[config.mk]
export PLATFORM = asap7
export DESIGN_NAME = execute_pipe_flat
export DESIGN_NICKNAME = d
export VERILOG_FILES = /design/src/rtl/execute_pipe_if.sv /design/src/rtl/execute_pipe.sv /design/src/flat_wrapper.sv
export SDC_FILE = /design/constraint.sdc
export NUM_CORES = 1
export LEC_CHECK = 0
export ABC_CLOCK_PERIOD_IN_PS = 1420
export BUFFER_PORTS_ARGS = -buffer_cell BUFx2_ASAP7_75t_R
export CORE_ASPECT_RATIO = 0.9
export CORE_MARGIN = 0.75
export CORE_UTILIZATION = 57
export CORNER = TC
export DETAILED_ROUTE_END_ITERATION = 16
export GPL_TIMING_DRIVEN = 0
export PLACE_DENSITY = 0.82
export REMOVE_ABC_BUFFERS = 1
export SYNTH_ARGS = -nofsm -noshare
export SYNTH_HDL_FRONTEND = slang
export SYNTH_SLANG_ARGS = --single-unit
[constraint.sdc]
# times in ps, capacitances in fF
create_clock -name clk -period 1420 [get_ports clk]
set_input_delay 142 -clock clk [delete_from_list [all_inputs] [get_ports clk]]
set_output_delay 142 -clock clk [all_outputs]
set_load 1 [all_outputs]
[src/rtl/execute_pipe_if.sv]
// Execute-to-memory stage bus: upstream valid/ready with payload, downstream valid/ready with head entry.
// The stage itself connects through the slave modport; the producer/consumer side uses master.
interface execute_pipe_if #(
    parameter int XLEN = 32
);
    logic            in_valid;
    logic            in_ready;
    logic            load_in;
    logic            store_in;
    logic            next_sel_in;
    logic [1:0]      mem_to_reg_in;
    logic [XLEN-1:0] alu_result_in;
    logic [XLEN-1:0] store_data_in;
    logic [XLEN-1:0] pre_address_in;
    logic [XLEN-1:0] instruction_in;

    logic            out_valid;
    logic            out_ready;
    logic            load;
    logic            store;
    logic            next_sel;
    logic [1:0]      mem_to_reg;
    logic [XLEN-1:0] alu_result;
    logic [XLEN-1:0] store_data;
    logic [XLEN-1:0] pre_address;
    logic [XLEN-1:0] instruction;

    modport master (
        output in_valid, load_in, store_in, next_sel_in, mem_to_reg_in,
               alu_result_in, store_data_in, pre_address_in, instruction_in, out_ready,
        input  in_ready, out_valid, load, store, next_sel, mem_to_reg,
               alu_result, store_data, pre_address, instruction
    );

    modport slave (
        input  in_valid, load_in, store_in, next_sel_in, mem_to_reg_in,
               alu_result_in, store_data_in, pre_address_in, instruction_in, out_ready,
        output in_ready, out_valid, load, store, next_sel, mem_to_reg,
               alu_result, store_data, pre_address, instruction
    );
endinterface

[src/rtl/execute_pipe.sv]
// EX/MEM register with 2-entry skid buffer; accept-to-output latency 1 cycle, 1 instr/cycle.
// in_ready/out_valid are pure flops, so out_ready never reaches in_ready combinationally.
module execute_pipe #(
    parameter int XLEN  = 32,
    parameter int CNT_W = 16
) (
    input  logic             clk,
    input  logic             rst,
    input  logic             i_flush,
    execute_pipe_if.slave    bus,
    output logic [CNT_W-1:0] o_stall_cycles
);

    typedef struct packed {
        logic            load;
        logic            store;
        logic            next_sel;
        logic [1:0]      mem_to_reg;
        logic [XLEN-1:0] alu_result;
        logic [XLEN-1:0] store_data;
        logic [XLEN-1:0] pre_address;
        logic [XLEN-1:0] instruction;
    } entry_t;

    typedef enum logic [1:0] {
        S_EMPTY = 2'd0,
        S_ONE   = 2'd1,
        S_FULL  = 2'd2
    } state_t;

    state_t           r_state;
    state_t           w_next_state;
    logic             r_out_valid;
    logic             r_in_ready;
    entry_t           r_main;
    entry_t           r_skid;
    entry_t           w_in;
    logic             w_accept;
    logic             w_drain;
    logic             w_main_from_in;
    logic             w_main_from_skid;
    logic             w_skid_from_in;
    logic [CNT_W-1:0] r_stall;

    assign w_in.load        = bus.load_in;
    assign w_in.store       = bus.store_in;
    assign w_in.next_sel    = bus.next_sel_in;
    assign w_in.mem_to_reg  = bus.mem_to_reg_in;
    assign w_in.alu_result  = bus.alu_result_in;
    assign w_in.store_data  = bus.store_data_in;
    assign w_in.pre_address = bus.pre_address_in;
    assign w_in.instruction = bus.instruction_in;

    assign w_accept = bus.in_valid & r_in_ready;
    assign w_drain  = r_out_valid & bus.out_ready;

    // Handshake flags are registered from the next state rather than decoded from r_state.
    always_ff @(posedge clk or posedge rst) begin
        if (rst) begin
            r_state     <= S_EMPTY;
            r_out_valid <= 1'b0;
            r_in_ready  <= 1'b1;
        end else begin
            r_state     <= w_next_state;
            r_out_valid <= (w_next_state != S_EMPTY);
            r_in_ready  <= (w_next_state != S_FULL);
        end
    end

    always_comb begin
        w_next_state = r_state;
        case (r_state)
            S_EMPTY: if (w_accept) w_next_state = S_ONE;
            S_ONE: begin
                if (w_accept && !w_drain)      w_next_state = S_FULL;
                else if (!w_accept && w_drain) w_next_state = S_EMPTY;
            end
            S_FULL:  if (w_drain) w_next_state = S_ONE;
            default: w_next_state = S_EMPTY;
        endcase
        if (i_flush) w_next_state = S_EMPTY;
    end

    always_comb begin
        w_main_from_in   = 1'b0;
        w_main_from_skid = 1'b0;
        w_skid_from_in   = 1'b0;
        if (!i_flush) begin
            case (r_state)
                S_EMPTY: w_main_from_in = w_accept;
                S_ONE: begin
                    w_main_from_in = w_accept & w_drain;
                    w_skid_from_in = w_accept & ~w_drain;
                end
                S_FULL:  w_main_from_skid = w_drain;
                default: ;
            endcase
        end
    end

    always_ff @(posedge clk or posedge rst) begin
        if (rst) begin
            r_main <= '0;
        end else if (w_main_from_in) begin
            r_main <= w_in;
        end else if (w_main_from_skid) begin
            r_main <= r_skid;
        end
    end

    always_ff @(posedge clk or posedge rst) begin
        if (rst) begin
            r_skid <= '0;
        end else if (w_skid_from_in) begin
            r_skid <= w_in;
        end
    end

    always_ff @(posedge clk or posedge rst) begin
        if (rst) begin
            r_stall <= '0;
        end else if (r_out_valid && !bus.out_ready && (r_stall != '1)) begin
            r_stall <= r_stall + {{(CNT_W-1){1'b0}}, 1'b1};
        end
    end

    assign bus.in_ready    = r_in_ready;
    assign bus.out_valid   = r_out_valid;
    // Memory side effects are suppressed on bubbles; the rest of the payload just holds.
    assign bus.load        = r_main.load & r_out_valid;
    assign bus.store       = r_main.store & r_out_valid;
    assign bus.next_sel    = r_main.next_sel;
    assign bus.mem_to_reg  = r_main.mem_to_reg;
    assign bus.alu_result  = r_main.alu_result;
    assign bus.store_data  = r_main.store_data;
    assign bus.pre_address = r_main.pre_address;
    assign bus.instruction = r_main.instruction;
    assign o_stall_cycles  = r_stall;

endmodule
[src/flat_wrapper.sv]
// flat-port wrapper written by rule: the top's interface ports become plain ports
module execute_pipe_flat 
#(
    parameter int XLEN  = 32,
    parameter int CNT_W = 16
)
  (clk, rst, i_flush, o_stall_cycles, bus_in_valid, bus_load_in, bus_store_in, bus_next_sel_in, bus_mem_to_reg_in, bus_alu_result_in, bus_store_data_in, bus_pre_address_in, bus_instruction_in, bus_out_ready, bus_in_ready, bus_out_valid, bus_load, bus_store, bus_next_sel, bus_mem_to_reg, bus_alu_result, bus_store_data, bus_pre_address, bus_instruction);
  execute_pipe_if #(.XLEN(XLEN)) bus_i ();
  input  logic clk;
  input  logic rst;
  input  logic i_flush;
  output logic [CNT_W-1:0] o_stall_cycles;
  input wire logic [$bits(bus_i.in_valid)-1:0] bus_in_valid;
  input wire logic [$bits(bus_i.load_in)-1:0] bus_load_in;
  input wire logic [$bits(bus_i.store_in)-1:0] bus_store_in;
  input wire logic [$bits(bus_i.next_sel_in)-1:0] bus_next_sel_in;
  input wire logic [$bits(bus_i.mem_to_reg_in)-1:0] bus_mem_to_reg_in;
  input wire logic [$bits(bus_i.alu_result_in)-1:0] bus_alu_result_in;
  input wire logic [$bits(bus_i.store_data_in)-1:0] bus_store_data_in;
  input wire logic [$bits(bus_i.pre_address_in)-1:0] bus_pre_address_in;
  input wire logic [$bits(bus_i.instruction_in)-1:0] bus_instruction_in;
  input wire logic [$bits(bus_i.out_ready)-1:0] bus_out_ready;
  output wire logic [$bits(bus_i.in_ready)-1:0] bus_in_ready;
  output wire logic [$bits(bus_i.out_valid)-1:0] bus_out_valid;
  output wire logic [$bits(bus_i.load)-1:0] bus_load;
  output wire logic [$bits(bus_i.store)-1:0] bus_store;
  output wire logic [$bits(bus_i.next_sel)-1:0] bus_next_sel;
  output wire logic [$bits(bus_i.mem_to_reg)-1:0] bus_mem_to_reg;
  output wire logic [$bits(bus_i.alu_result)-1:0] bus_alu_result;
  output wire logic [$bits(bus_i.store_data)-1:0] bus_store_data;
  output wire logic [$bits(bus_i.pre_address)-1:0] bus_pre_address;
  output wire logic [$bits(bus_i.instruction)-1:0] bus_instruction;
  assign bus_i.in_valid = bus_in_valid;
  assign bus_i.load_in = bus_load_in;
  assign bus_i.store_in = bus_store_in;
  assign bus_i.next_sel_in = bus_next_sel_in;
  assign bus_i.mem_to_reg_in = bus_mem_to_reg_in;
  assign bus_i.alu_result_in = bus_alu_result_in;
  assign bus_i.store_data_in = bus_store_data_in;
  assign bus_i.pre_address_in = bus_pre_address_in;
  assign bus_i.instruction_in = bus_instruction_in;
  assign bus_i.out_ready = bus_out_ready;
  assign bus_in_ready = bus_i.in_ready;
  assign bus_out_valid = bus_i.out_valid;
  assign bus_load = bus_i.load;
  assign bus_store = bus_i.store;
  assign bus_next_sel = bus_i.next_sel;
  assign bus_mem_to_reg = bus_i.mem_to_reg;
  assign bus_alu_result = bus_i.alu_result;
  assign bus_store_data = bus_i.store_data;
  assign bus_pre_address = bus_i.pre_address;
  assign bus_instruction = bus_i.instruction;
  execute_pipe #(.XLEN(XLEN), .CNT_W(CNT_W)) u_core (.clk(clk), .rst(rst), .i_flush(i_flush), .bus(bus_i), .o_stall_cycles(o_stall_cycles));
endmodule
[asap7_excerpts/config.mk]
# From asap7/config.mk (excerpt)
# A value set with ?= is a default, which the design's own settings replace.
export DONT_USE_CELLS          = *x1p*_ASAP7* *xp*_ASAP7*
export DONT_USE_CELLS          += SDF* ICG*
export MIN_ROUTING_LAYER       ?= M2
export MIN_CLK_ROUTING_LAYER   ?= M4
export MAX_ROUTING_LAYER       ?= M7
[asap7_excerpts/tech.lef]
# From asap7/lef/asap7_tech_1x_201209.lef (excerpt)
LAYER M1
  TYPE ROUTING ;
  DIRECTION VERTICAL ;
  PITCH 0.036 ;
  WIDTH 0.018 ;
END M1
LAYER M2
  TYPE ROUTING ;
  DIRECTION HORIZONTAL ;
  WIDTH 0.018 ;
  PITCH 0.045 0.036 ;
END M2
LAYER M3
  TYPE ROUTING ;
  DIRECTION VERTICAL ;
  PITCH 0.036 ;
  WIDTH 0.018 ;
END M3
LAYER M4
  TYPE ROUTING ;
  DIRECTION HORIZONTAL ;
  PITCH 0.048 ;
  WIDTH 0.024 ;
END M4
LAYER M5
  TYPE ROUTING ;
  DIRECTION VERTICAL ;
  PITCH 0.048 ;
  WIDTH 0.024 ;
END M5
LAYER M6
  TYPE ROUTING ;
  DIRECTION HORIZONTAL ;
  PITCH 0.064 ;
  WIDTH 0.032 ;
END M6
LAYER M7
  TYPE ROUTING ;
  DIRECTION VERTICAL ;
  PITCH 0.064 ;
  WIDTH 0.032 ;
  TYPE ROUTING ;
  DIRECTION VERTICAL ;
END M7
# From asap7/lef/asap7sc7p5t_28_R_1x_220121a.lef (excerpt)
SITE asap7sc7p5t
  CLASS CORE ;
  SIZE 0.054 BY 0.270 ;
END asap7sc7p5t
[asap7_excerpts/setRC.tcl]
# From asap7/setRC.tcl (excerpt)
# kohm/um and fF/um, for estimates until the routed wires are extracted.
set_layer_rc -layer M2 -resistance 4.62311E-02 -capacitance 1.84542E-01
set_layer_rc -layer M3 -resistance 3.63251E-02 -capacitance 1.53955E-01
set_layer_rc -layer M4 -resistance 2.03083E-02 -capacitance 1.89434E-01
set_layer_rc -layer M5 -resistance 1.93005E-02 -capacitance 1.71593E-01
set_layer_rc -layer M6 -resistance 1.18619E-02 -capacitance 1.76146E-01
set_layer_rc -layer M7 -resistance 1.25311E-02 -capacitance 1.47030E-01
set_wire_rc -signal -resistance 3.23151E-02 -capacitance 1.73323E-01
set_wire_rc -clock -resistance 5.13971E-02 -capacitance 1.44549E-01
[asap7_excerpts/cells.lib]
/* Excerpt of the cell library that the flow read, with its values unchanged. Cells: for some kinds
   of gate, the type with the most total area after synthesis of the first run. Some cells of the
   worst setup path after synthesis of the first run are included. Delay tables are given for some
   arcs of that path, cut to the rows and columns near its slews and loads. Of an arc's conditions,
   only those that set its delay on the path are kept. All files have the units and conditions of
   the first. Other cells, attributes and tables are omitted. */
/* asap7/lib/NLDM/asap7sc7p5t_AO_RVT_TT_nldm_211120.lib.gz */
library (asap7sc7p5t_AO_RVT_TT_nldm_211120) {
  delay_model : table_lookup;
  capacitive_load_unit (1,ff);
  leakage_power_unit : "1pW";
  time_unit : "1ps";
  voltage_unit : "1V";
  nom_temperature : 25;
  nom_voltage : 0.7;
  operating_conditions (PVT_0P7V_25C) {
    process : 1;
    temperature : 25;
    voltage : 0.7;
  }
  lu_table_template (delay_template_7x7_x1) {
    variable_1 : input_net_transition;
    variable_2 : total_output_net_capacitance;
  }
  cell (AO21x2_ASAP7_75t_R) {
    area : 0.10206;
    pin (Y) {
      direction : output;
      function : "(A1 * A2) + (B)";
      max_capacitance : 92.16;
      timing () {
        related_pin : "B";
        timing_sense : positive_unate;
        timing_type : combinational;
        when : "(!A1 * A2)";
        cell_rise (delay_template_7x7_x1) {
          index_1 ("10, 20");
          index_2 ("1.44, 2.88");
          values ( \
            "17.4474, 20.7418", \
            "20.6927, 23.9607" \
          );
        }
      }
    }
    pin (A1) {
      direction : input;
      capacitance : 0.556339;
    }
    pin (A2) {
      direction : input;
      capacitance : 0.5718;
    }
    pin (B) {
      direction : input;
      capacitance : 0.572446;
    }
  }
}
/* asap7/lib/NLDM/asap7sc7p5t_INVBUF_RVT_TT_nldm_220122.lib.gz */
library (asap7sc7p5t_INVBUF_RVT_TT_nldm_211120) {
  lu_table_template (delay_template_7x7_x1) {
    variable_1 : input_net_transition;
    variable_2 : total_output_net_capacitance;
  }
  cell (BUFx3_ASAP7_75t_R) {
    area : 0.08748;
    pin (Y) {
      direction : output;
      function : "A";
      max_capacitance : 92.16;
      timing () {
        related_pin : "A";
        timing_sense : positive_unate;
        timing_type : combinational;
        cell_fall (delay_template_7x7_x1) {
          index_1 ("5, 10, 20, 40");
          index_2 ("2.88, 5.76, 11.52");
          values ( \
            "18.8667, 22.6254, 29.2754", \
            "20.5664, 24.3236, 30.9962", \
            "24.2364, 27.9728, 34.4761", \
            "30.5576, 34.4179, 41.1153" \
          );
        }
      }
    }
    pin (A) {
      direction : input;
      capacitance : 0.62959;
    }
  }
  cell (BUFx4f_ASAP7_75t_R) {
    area : 0.11664;
    pin (Y) {
      direction : output;
      function : "A";
      max_capacitance : 184.32;
      timing () {
        related_pin : "A";
        timing_sense : positive_unate;
        timing_type : combinational;
        cell_fall (delay_template_7x7_x1) {
          index_1 ("10, 20");
          index_2 ("5.76, 11.52");
          values ( \
            "22.2991, 27.5197", \
            "25.9408, 31.1485" \
          );
        }
      }
    }
    pin (A) {
      direction : input;
      capacitance : 1.00419;
    }
  }
  cell (INVx1_ASAP7_75t_R) {
    area : 0.04374;
    leakage_power () {
      value : 51.1588;
    }
    pin (Y) {
      direction : output;
      function : "!A";
      max_capacitance : 46.08;
    }
    pin (A) {
      direction : input;
      capacitance : 0.619928;
    }
  }
}
/* asap7/lib/NLDM/asap7sc7p5t_OA_RVT_TT_nldm_211120.lib.gz */
library (asap7sc7p5t_OA_RVT_TT_nldm_211120) {
  lu_table_template (delay_template_7x7_x1) {
    variable_1 : input_net_transition;
    variable_2 : total_output_net_capacitance;
  }
  cell (OA211x2_ASAP7_75t_R) {
    area : 0.11664;
    leakage_power () {
      value : 158.446;
    }
    pin (Y) {
      direction : output;
      function : "(A1 * B * C) + (A2 * B * C)";
      max_capacitance : 92.16;
      timing () {
        related_pin : "B";
        timing_sense : positive_unate;
        timing_type : combinational;
        when : "(A1 * !A2 * C)";
        cell_rise (delay_template_7x7_x1) {
          index_1 ("10, 20");
          index_2 ("1.44, 2.88");
          values ( \
            "28.1596, 32.3016", \
            "30.5514, 34.6914" \
          );
        }
      }
    }
    pin (A1) {
      direction : input;
      capacitance : 0.488092;
    }
    pin (A2) {
      direction : input;
      capacitance : 0.516908;
    }
    pin (B) {
      direction : input;
      capacitance : 0.393812;
    }
    pin (C) {
      direction : input;
      capacitance : 0.404454;
    }
  }
}
/* asap7/lib/NLDM/asap7sc7p5t_SEQ_RVT_TT_nldm_220123.lib */
library (asap7sc7p5t_SEQ_RVT_TT_nldm_220123) {
  cell (DFFASRHQNx1_ASAP7_75t_R) {
    area : 0.37908;
    leakage_power () {
      value : 288.555;
    }
    pin (QN) {
      direction : output;
      function : "IQN";
      max_capacitance : 46.08;
    }
    pin (CLK) {
      direction : input;
      capacitance : 0.462899;
    }
    pin (D) {
      direction : input;
      capacitance : 0.561679;
    }
    pin (RESETN) {
      direction : input;
      capacitance : 0.73979;
    }
    pin (SETN) {
      direction : input;
      capacitance : 1.07945;
    }
    ff (IQN,IQNN) {
      clear : "!SETN";
      clocked_on : "CLK";
      next_state : "!D";
      preset : "!RESETN";
    }
  }
}
/* asap7/lib/NLDM/asap7sc7p5t_SIMPLE_RVT_TT_nldm_211120.lib.gz */
library (asap7sc7p5t_SIMPLE_RVT_TT_nldm_211120) {
  lu_table_template (delay_template_7x7_x1) {
    variable_1 : input_net_transition;
    variable_2 : total_output_net_capacitance;
  }
  cell (NAND2x1_ASAP7_75t_R) {
    area : 0.08748;
    leakage_power () {
      value : 91.2355;
    }
    pin (Y) {
      direction : output;
      function : "(!A) + (!B)";
      max_capacitance : 46.08;
      timing () {
        related_pin : "B";
        timing_sense : negative_unate;
        timing_type : combinational;
        cell_rise (delay_template_7x7_x1) {
          index_1 ("20, 40");
          index_2 ("0.72, 1.44");
          values ( \
            "13.3084, 16.7799", \
            "17.7759, 22.5123" \
          );
        }
      }
    }
    pin (A) {
      direction : input;
      capacitance : 0.990183;
    }
    pin (B) {
      direction : input;
      capacitance : 0.990331;
    }
  }
  cell (OR5x1_ASAP7_75t_R) {
    area : 0.11664;
    pin (Y) {
      direction : output;
      function : "(A) + (B) + (C) + (D) + (E)";
      max_capacitance : 46.08;
      timing () {
        related_pin : "E";
        timing_sense : positive_unate;
        timing_type : combinational;
        cell_fall (delay_template_7x7_x1) {
          index_1 ("10, 20");
          index_2 ("0.72, 1.44");
          values ( \
            "46.5301, 51.051", \
            "48.4148, 52.9409" \
          );
        }
      }
    }
    pin (A) {
      direction : input;
      capacitance : 0.516661;
    }
    pin (B) {
      direction : input;
      capacitance : 0.469667;
    }
    pin (C) {
      direction : input;
      capacitance : 0.468006;
    }
    pin (D) {
      direction : input;
      capacitance : 0.468636;
    }
    pin (E) {
      direction : input;
      capacitance : 0.505944;
    }
  }
}
Word level (Yosys, flattened, before mapping)

Cells that the tools add are included.

Add/subtract/negate cells: 1
Equality and inequality tests: 4
Bitwise logic cells: 7
Muxes and demuxes: 14
Reduce and logical (&&, ||, !) cells: 10

Operators by type and width:

| kind                                                                  | number |
|---|---|
| 133-bit 2-to-1 mux                                                    | 2 |
| 16-bit by 1-bit adder with 16-bit output, second input constant       | 1 |
| 16-bit inequality test, second input constant                         | 1 |
| 2-bit 2-to-1 mux                                                      | 5 |
| 1-bit bitwise AND                                                     | 6 |
| 2-bit case mux with 3 select lines                                    | 1 |
| 1-bit 2-to-1 mux                                                      | 5 |
| 1-bit logical AND                                                     | 4 |
| 2-bit nonzero test                                                    | 2 |
| 1-bit logical NOT                                                     | 3 |
| 2-bit by 1-bit equality test with 1-bit output, second input constant | 1 |
| 2-bit equality test, second input constant                            | 1 |
| 2-bit logical NOT                                                     | 1 |
| 2-bit inequality test, second input constant                          | 1 |
| 1-bit case mux with 2 select lines                                    | 1 |
| 1-bit inverter                                                        | 1 |

Output and inout bits: 151
Flip-flop bits (word level): 286
Input bits: 138

Longest topological paths before layout

Gate-level depths: netlist of the first run.

Depth in word-level cells: 8
Gate-level depth with buffers: 9
Depth with buffers taken out: 5

Worst setup path after synthesis of the first run

OpenSTA, ideal clock, no wires.

Kind: input to register
Start point: in i_flush
End point: reg u_core.r_main[132] (netlist name)
Setup slack: 1056.9 ps
Arrival time: 344.3 ps
Stages: 8
Library setup time: 18.8 ps
Required time: 1401.2 ps
Cell sequence: BUFx3 -> OR5x1 -> BUFx3 -> BUFx4f -> BUFx3 -> NAND2x1 -> OA211x2 -> AO21x2

Cells in the longest elaborated chain, start to end: 2
Elaborated cells between the ends (all ways): 4

RTL lines:

| element                                                         | RTL line            | RTL |
|---|---|---|
| from (decl)                                                     | flat_wrapper.sv:11  | `input logic i_flush;` |
| 1-bit 2-to-1 mux                                                | execute_pipe.sv:88  | `if (!i_flush) begin` |
| 133-bit 2-to-1 mux / 2-bit nonzero test (equally long branches) | -                   |  |
| to (signal assigned)                                            | execute_pipe.sv:105 | `r_main <= w_in;` |
| to (signal assigned)                                            | execute_pipe.sv:107 | `r_main <= r_skid;` |
| to (decl)                                                       | execute_pipe.sv:35  | `entry_t r_main;` |

Parallel ways exist; a longest one is shown, timed or not.
A chain may end at the register's enable or synchronous reset.

Final worst setup path of the first run

Start point: reg u_core.r_out_valid, in the netlist u_core.bus.out_valid
End point: reg u_core.r_main (netlist bit u_core.bus.instruction[8])

Cells in the longest elaborated chain, start to end: 5
Elaborated cells between the ends (all ways): 8

RTL lines:

| element                                                         | RTL line           | RTL |
|---|---|---|
| from (decl)                                                     | execute_pipe.sv:33 | `logic r_out_valid;` |
| from (signal assigned)                                          | execute_pipe.sv:65 | `r_out_valid <= (w_next_state != S_EMPTY);` |
| 1-bit bitwise AND *                                             | execute_pipe.sv:55 | `assign w_drain = r_out_valid & bus.out_ready;` |
| 1-bit bitwise AND                                               | execute_pipe.sv:92 | `w_main_from_in = w_accept & w_drain;` |
| 1-bit case mux with 2 select lines                              | execute_pipe.sv:89 | `case (r_state)` |
| 1-bit 2-to-1 mux                                                | execute_pipe.sv:88 |  |
| 133-bit 2-to-1 mux / 2-bit nonzero test (equally long branches) | -                  |  |

Mark *: on every way between the ends. The rest lies on a longest branch, timed or not.

Cells and area after synthesis of the first run, for the excerpt's cell types

Cells by type:

| cell type                     | number | area (µm²) |
|---|---|---|
| DFFASRHQNx1                   | 286    | 108.417 |
| NAND2x1                       | 270    | 23.620 |
| OA211x2                       | 134    | 15.630 |
| INVx1                         | 287    | 12.553 |
| AO21x2                        | 57     | 5.817 |
| BUFx3                         | 19     | 1.662 |
| BUFx4f                        | 5      | 0.583 |
| OR5x1                         | 2      | 0.233 |
| types not in the excerpt (19) | 461    | 42.836 |
| all cells                     | 1521   | 211.352 |

Cell delays on the worst setup path before layout of the first run

OpenSTA, ideal clock, no wires.

Kind: input to register
Arrival at the input port: 142.0 ps

Arcs:

| cell type | pins   | edge in and out | input slew (ps) | fanout | load capacitance (fF) | arc delay (ps) |
|---|---|---|---|---|---|---|
| BUFx3     | A to Y | fall to fall    | 0.0             | 6      | 4.89                  | 19.8 |
| OR5x1     | E to Y | fall to fall    | 15.6            | 1      | 0.63                  | 47.0 |
| BUFx3     | A to Y | fall to fall    | 15.5            | 5      | 4.48                  | 24.7 |
| BUFx4f    | A to Y | fall to fall    | 14.8            | 10     | 6.01                  | 24.3 |
| BUFx3     | A to Y | fall to fall    | 14.8            | 10     | 9.90                  | 30.8 |
| NAND2x1   | B to Y | fall to rise    | 26.5            | 1      | 0.39                  | 13.0 |
| OA211x2   | B to Y | rise to rise    | 16.3            | 1      | 0.57                  | 27.2 |
| AO21x2    | B to Y | rise to rise    | 10.6            | 1      | 0.56                  | 15.6 |

Arrival time: 344.3 ps
Required time: 1401.2 ps
Setup slack: 1056.9 ps

==> results.py, run 1 <==
metrics = {
    "timing": {
        "worstMarginPinSlew_ps": 112.9,
        "fin_skew_ps": 5.876,
        "rsz0062_at_grt": "false",
        "drv_slew": 0,
        "hold_slack_ps": 58.63,
        "finalCriticalPeriod_ps": 468.6,
        "post-route-period-util_pct": 33.00,
        "hold_viol": 0,
        "relSlewSlack_pct": 64.71,
        "setup_viol": 0,
        "max_freq_mhz": 2134,
        "worst_slack_ps": 951.4,
    },
    "drt": {
        "dr.pass1.iters": 4,
        "drt_iter0_drc": 417,
        "wl_per_cell_um": 1.940,
        "vias": 14200,
        "viasPerCell": 6.697,
        "drc_errors": 0,
        "antenna_left": 0,
        "routed_wl_um": 4114,
    },
    "floorplanning": {
        "coreArea_um2": 366.3,
        "die_w_um": 21.80,
        "die_h_um": 19.77,
        "die_area_um2": 430.9,
        "ioPinCount": 289,
        "fp-row-count": 67,
        "start_util_pct": 57.70,
    },
    "clocking": {
        "htreeDepth": 2,
        "root_buffer": "BUFx4",
        "cts_hold_buf": 0,
        "clock-sinks": 286,
        "cts.repair.resized": 0,
        "cts_buffer_depth": 3,
        "cts_buffers": 35,
        "cts_tree": "built",
        "cts_setup_buffers": 0,
        "clk_pin_slew_ps": 15,
        "clk_latency_ps": 94,
    },
    "place": {
        "placed_area_um2": 241.9,
        "hpwl_um": 3004,
        "io_buffer_count": 288,
        "routabilityCongestion": 0.5629,
        "pre_cts_ws_ps": 894.0,
    },
    "setup_path": {
        "worstReg2RegStart": "u_core.bus.out_valid",
        "crit_path_end": "u_core.bus.instruction[8]",
        "max_stage_delay_ps": 96,
        "worstPathCellList": "OR5x1 -> BUFx6f -> BUFx6f -> BUFx10 -> BUFx6f -> BUFx6f -> BUFx10 -> NAND2x1 -> OA211x2 -> AO21x1",
        "cp_num_buf_inv": 6,
        "start_kind": "flop",
        "path_common_cell": "BUFx6f",
        "reg2reg_slack_ps": 951,
        "crit_family": "buffers and inverters",
        "cp-end-kind": "flop",
        "critical_path_required_ps": 1494,
        "cp.arrival_ps": 543,
        "worstReg2RegEnd": "u_core.bus.instruction[8]",
        "reg2reg_depth": 10,
        "cp_max_fo": 16,
        "critPathKind": "flop to flop",
        "startpoint": "u_core.bus.out_valid",
        "slowest_stage": "DFFASRHQNx1",
        "cp.depth": 10,
    },
    "yosys": {
        "ys_seq_elements": 286,
        "synth_area_leaders": "DFFASRHQNx1 (51%), NAND2x1 (11%), OA211x2 (7.4%)",
        "yosysTopAreaCell": "DFFASRHQNx1",
        "syn_inst": 1521,
        "synth_area_um2": 211.4,
        "syn_avg_cell_area_um2": 0.1390,
        "yosys_warnings": 1,
        "synth_top_cell_area_share_pct": 51.30,
        "ys_seq_area_share_pct": 51.30,
        "ys_types": 27,
    },
    "layout": {
        "regMostFlops": "u_core.r_skid",
        "nNetsFinal": 2105,
        "final_common_cell": "BUFx2",
        "largest_reg_flops": 133,
        "antennaDiodeCount": 0,
        "area_growth_syn_to_layout_pct": 18.42,
        "fin_util_pct": 68.32,
        "final_cell_area_um2": 250.3,
        "layout_common_cells": "BUFx2 (301), INVx1 (286), DFFASRHQNx1 (286), TIEHIx1 (286), NAND2x1 (270)",
        "drive_gt1_share_pct": 37.70,
    },
    "hold_path": {
        "hp-start": "u_core.o_stall_cycles[15]",
        "hold_path_depth": 1,
        "holdCritPathClass": "flop to flop",
    },
    "power_and_ir_drop": {
        "p_leak_nw": 180.7,
        "ir_worst_vdd_v": 0.001024,
        "total_power_uw": 918.3,
        "powerDensity_nw_per_um2": 3669,
    },
    "grt": {
        "grt_max_degree": 56,
        "grt-ovfl-total": 0,
        "grt_pass1_wl_um": 6648,
        "grt_pass1_vias": 13490,
        "grt.total_usage_pct": 11.54,
    },
    "job": {
        "timing.max_cap.violations": 0,
    },
    "run_status": {
        "status": "finished clean",
    },
}
[cell families after synthesis]
logic type,count (synthesis),share of synthesized area [%]
simple gates,306,12.94
other cells,1,0.02070
compound gates,407,20.06
flops,286,51.30
xor+xnor,11,0.8830
buf+inv,510,14.80
[Yosys cell counts]
cell,instances
AND2x2,2
AND4x1,2
AO21x1,77
AO21x2,57
BUFx2,170
BUFx3,19
BUFx4f,5
BUFx6f,27
DFFASRHQNx1,286
INVx1,287
INVx2,1
INVx4,1
NAND2x1,270
NOR2x1,6
NOR3x1,2
OA211x2,134
OA21x2,137
OAI21x1,2
OR3x1,8
OR3x2,2
OR4x1,4
OR4x2,6
OR5x1,2
OR5x2,2
TIEHIx1,1
XNOR2x1,7
XNOR2x2,4
[through the flow]
stage / std cells / setup TNS (ps)
after floorplan: 1585 / 0
after global placement: 2007 / -4718
after detailed placement: 2064 / 0
after CTS: 2121 / 0
after global routing: 2121 / 0
final: 2121 / 0
[cell type report]
class / count / area (um2)
clock buffers: 57 / 8.340
fillers: 1734 / 116.0
inverters: 289 / 12.74
multi-input cells: 724 / 71.62
flip-flops and latches: 286 / 108.4
well taps: 134 / 3.907
tie cells: 286 / 12.51
repair buffers: 345 / 32.75
[metal layers]
layer	global-route usage [%]	up-vias	wire length, um
M1	-	5257	-
M2	26.95	7677	1398
M3	22.07	1046	1921
M4	4.523	220	565
M5	3.781	4	228
M6	0	0	0
M7	0	-	0
[power breakdown]
group	leakage (nW)	switching, mW	internal (mW)	total, mW
Sequential	51.6	0.0645	0.349	0.413
Clock	10.9	0.0812	0.109	0.190
Combinational	118	0.123	0.192	0.315
Total	181	0.269	0.649	0.918
[worst min path at each step]
stage / slack [ps] / end
after floorplan: 57 / u_core.o_stall_cycles[15]
after global placement: 59 / u_core.o_stall_cycles[15]
after detailed placement: 59 / u_core.o_stall_cycles[15]
after CTS: 59 / u_core.o_stall_cycles[15]
after global routing: 60 / u_core.bus.instruction[1]
final: 59 / u_core.o_stall_cycles[15]
Power figures use the tool's default switching activity.
==> inputs of run 2 (changes only) <==
- ABC_CLOCK_PERIOD_IN_PS: 1420 -> 435
- clock period: 1420 -> 435 ps (I/O delays scaled with it)
==> run 2 against run 1 <==
  * Power increased to 3.4 times the previous value
  * Fmax increased by 11%
  * Cell count increased by 16%
  * Utilization increased by 6.6 points
  * Die area unchanged
  * Hold slack got worse by 54 ps
  * Critical endpoint is now u_core.bus.instruction[11]
  * Critical path type unchanged
  * Routed wire length increased by 18%
  * Sequential power increased to 3.3 times the previous value
  * Setup slack got worse by 940 ps
  * Cell area increased by 9.7%
==> results.py, run 2 (synthesized netlist as in run 1, its figures left out) <==
metrics = {
    "grt": {
        "grt_pass1_vias": 15160,
        "grt-ovfl-total": 0,
        "grt_pass1_wl_um": 7382,
        "grt_max_degree": 56,
        "grt.total_usage_pct": 12.82,
    },
    "timing": {
        "hold_slack_ps": 5.012,
        "relSlewSlack_pct": 65.19,
        "fin_setup_tns_ps": 0,
        "hold_viol": 0,
        "post-route-period-util_pct": 97.30,
        "finalCriticalPeriod_ps": 423.2,
        "drv_slew": 0,
        "max_freq_mhz": 2363,
        "rsz0062_at_grt": "false",
        "setup_viol": 0,
        "worstMarginPinSlew_ps": 111.4,
        "fin_skew_ps": 6.927,
    },
    "clocking": {
        "root_buffer": "BUFx4",
        "clk_latency_ps": 96,
        "clk_pin_slew_ps": 17,
        "clock-sinks": 286,
        "cts_buffers": 35,
        "cts_buffer_depth": 3,
        "cts_tree": "built",
        "htreeDepth": 2,
    },
    "floorplanning": {
        "start_util_pct": 57.70,
        "die_h_um": 19.77,
        "die_area_um2": 430.9,
        "ioPinCount": 289,
        "coreArea_um2": 366.3,
        "die_w_um": 21.80,
        "fp-row-count": 67,
    },
    "setup_path": {
        "start_kind": "flop",
        "critical_path_required_ps": 511,
        "cp_max_fo": 15,
        "slowest_stage": "DFFASRHQNx1",
        "critPathKind": "flop to flop",
        "cp-end-kind": "flop",
        "cp.arrival_ps": 499,
        "max_stage_delay_ps": 74,
        "worstPathCellList": "INVx1 -> OR5x2 -> BUFx6f -> BUFx6f -> BUFx6f -> BUFx10 -> BUFx10 -> BUFx10 -> NAND2x1 -> OA211x2 -> AO21x1 -> BUFx2",
    },
    "layout": {
        "drive_gt1_share_pct": 46.66,
        "layout_common_cells": "BUFx2 (622), INVx1 (286), DFFASRHQNx1 (286), TIEHIx1 (286), NAND2x1 (270)",
        "nNetsFinal": 2435,
        "final_common_cell": "BUFx2",
        "largest_reg_flops": 133,
        "antennaDiodeCount": 0,
        "regMostFlops": "u_core.r_skid",
        "area_growth_syn_to_layout_pct": 29.90,
    },
    "place": {
        "routabilityCongestion": 0.5629,
        "hpwl_um": 3004,
        "io_buffer_count": 288,
    },
    "power_and_ir_drop": {
        "ir_worst_vdd_v": 0.003485,
        "powerDensity_nw_per_um2": 11250,
        "p_leak_nw": 204.6,
    },
    "drt": {
        "drc_errors": 0,
        "dr.pass1.iters": 4,
        "vias": 16350,
        "antenna_left": 0,
        "routed_wl_um": 4860,
        "viasPerCell": 6.670,
        "wl_per_cell_um": 1.983,
        "drt_iter0_drc": 435,
    },
    "run_status": {
        "status": "finished clean",
    },
    "job": {
        "timing.max_cap.violations": 0,
    },
    "hold_path": {
        "holdCritPathClass": "primary input to flop",
    },
}
## run 2: cell types whose count changed in the layout (fill, tap and decap cells not counted), sizes merged
cell	delta
BUF	+330
## run 2: critical path: cells and delay by family, from the launching register on
family | cells | cell delay, ps
flops | 1 | 74
buf+inv | 8 | 195
compound gates | 2 | 45
simple gates | 2 | 75
## run 2: layer usage
layer	GRT usage [%]	part of all wire, %	wire (um)	vias up
M7	0	0	0	-
M6	0	0	0	0
M5	3.384	4.5	221	2
M4	4.112	14	682	244
M3	26.85	51	2478	1412
M2	28.66	30	1477	8773
M1	-	-	-	5916
## run 2: worst paths after layout
check	start	end	slack (ps)	cells after the start
max in group asynchronous	rst	u_core.r_skid[54]	204	8
min reg2reg	u_core.o_stall_cycles[15]	u_core.o_stall_cycles[15]	59	1
min	bus_pre_address_in[7]	u_core.bus.pre_address[7]	5	4
min in group asynchronous	rst	u_core.bus.instruction[9]	19	5
max	u_core.r_state[0]	u_core.bus.instruction[11]	12	12
max reg2reg	u_core.r_state[0]	u_core.bus.instruction[11]	12	12
## run 2: power breakdown
part	leakage [nW]	internal [mW]	switching [mW]
Clock	10.9	0.355	0.273
Sequential	51.6	1.14	0.216
Combinational	142	0.668	0.438
## run 2: layout make-up
cell class	instances	area, um2
timing repair buffer	675	56.99
tap	134	3.907
clock buffer	57	8.340
inverter	289	12.74
tie	286	12.51
fill	1436	91.77
sequential	286	108.4
multi-input combinational	724	71.65
## run 2: per-stage QoR
| stage | total power, mW | area (um2) | instances | utilization [%] | setup WS, ps |
|---|---|---|---|---|---|
| 6_report | 3.088 | 274.6 | 2451 | 74.95 | 11.76 |
| 5_1_grt | 3.185 | 274.6 | 2451 | 74.95 | 8.031 |
| 4_1_cts | 3.052 | 271.0 | 2405 | 73.99 | 1.710 |
| 3_5_place_dp | 2.386 | 241.9 | 2064 | 66.05 | -16.45 |
| 3_3_place_gp | 2.403 | 230.1 | 2007 | 62.83 | -987.9 |
| 2_1_floorplan | 2.161 | 205.2 | 1585 | - | -726.1 |
## run 2: repair_timing
item / in CTS / in global routing
setup buffers: 2 / 7
pin swaps: 0 / 2
hold buffers: 282 / 39
resized for setup: 1 / 1
setup endpoints to repair: 15 / 16
endpoints found under the hold margin: 311 / 41
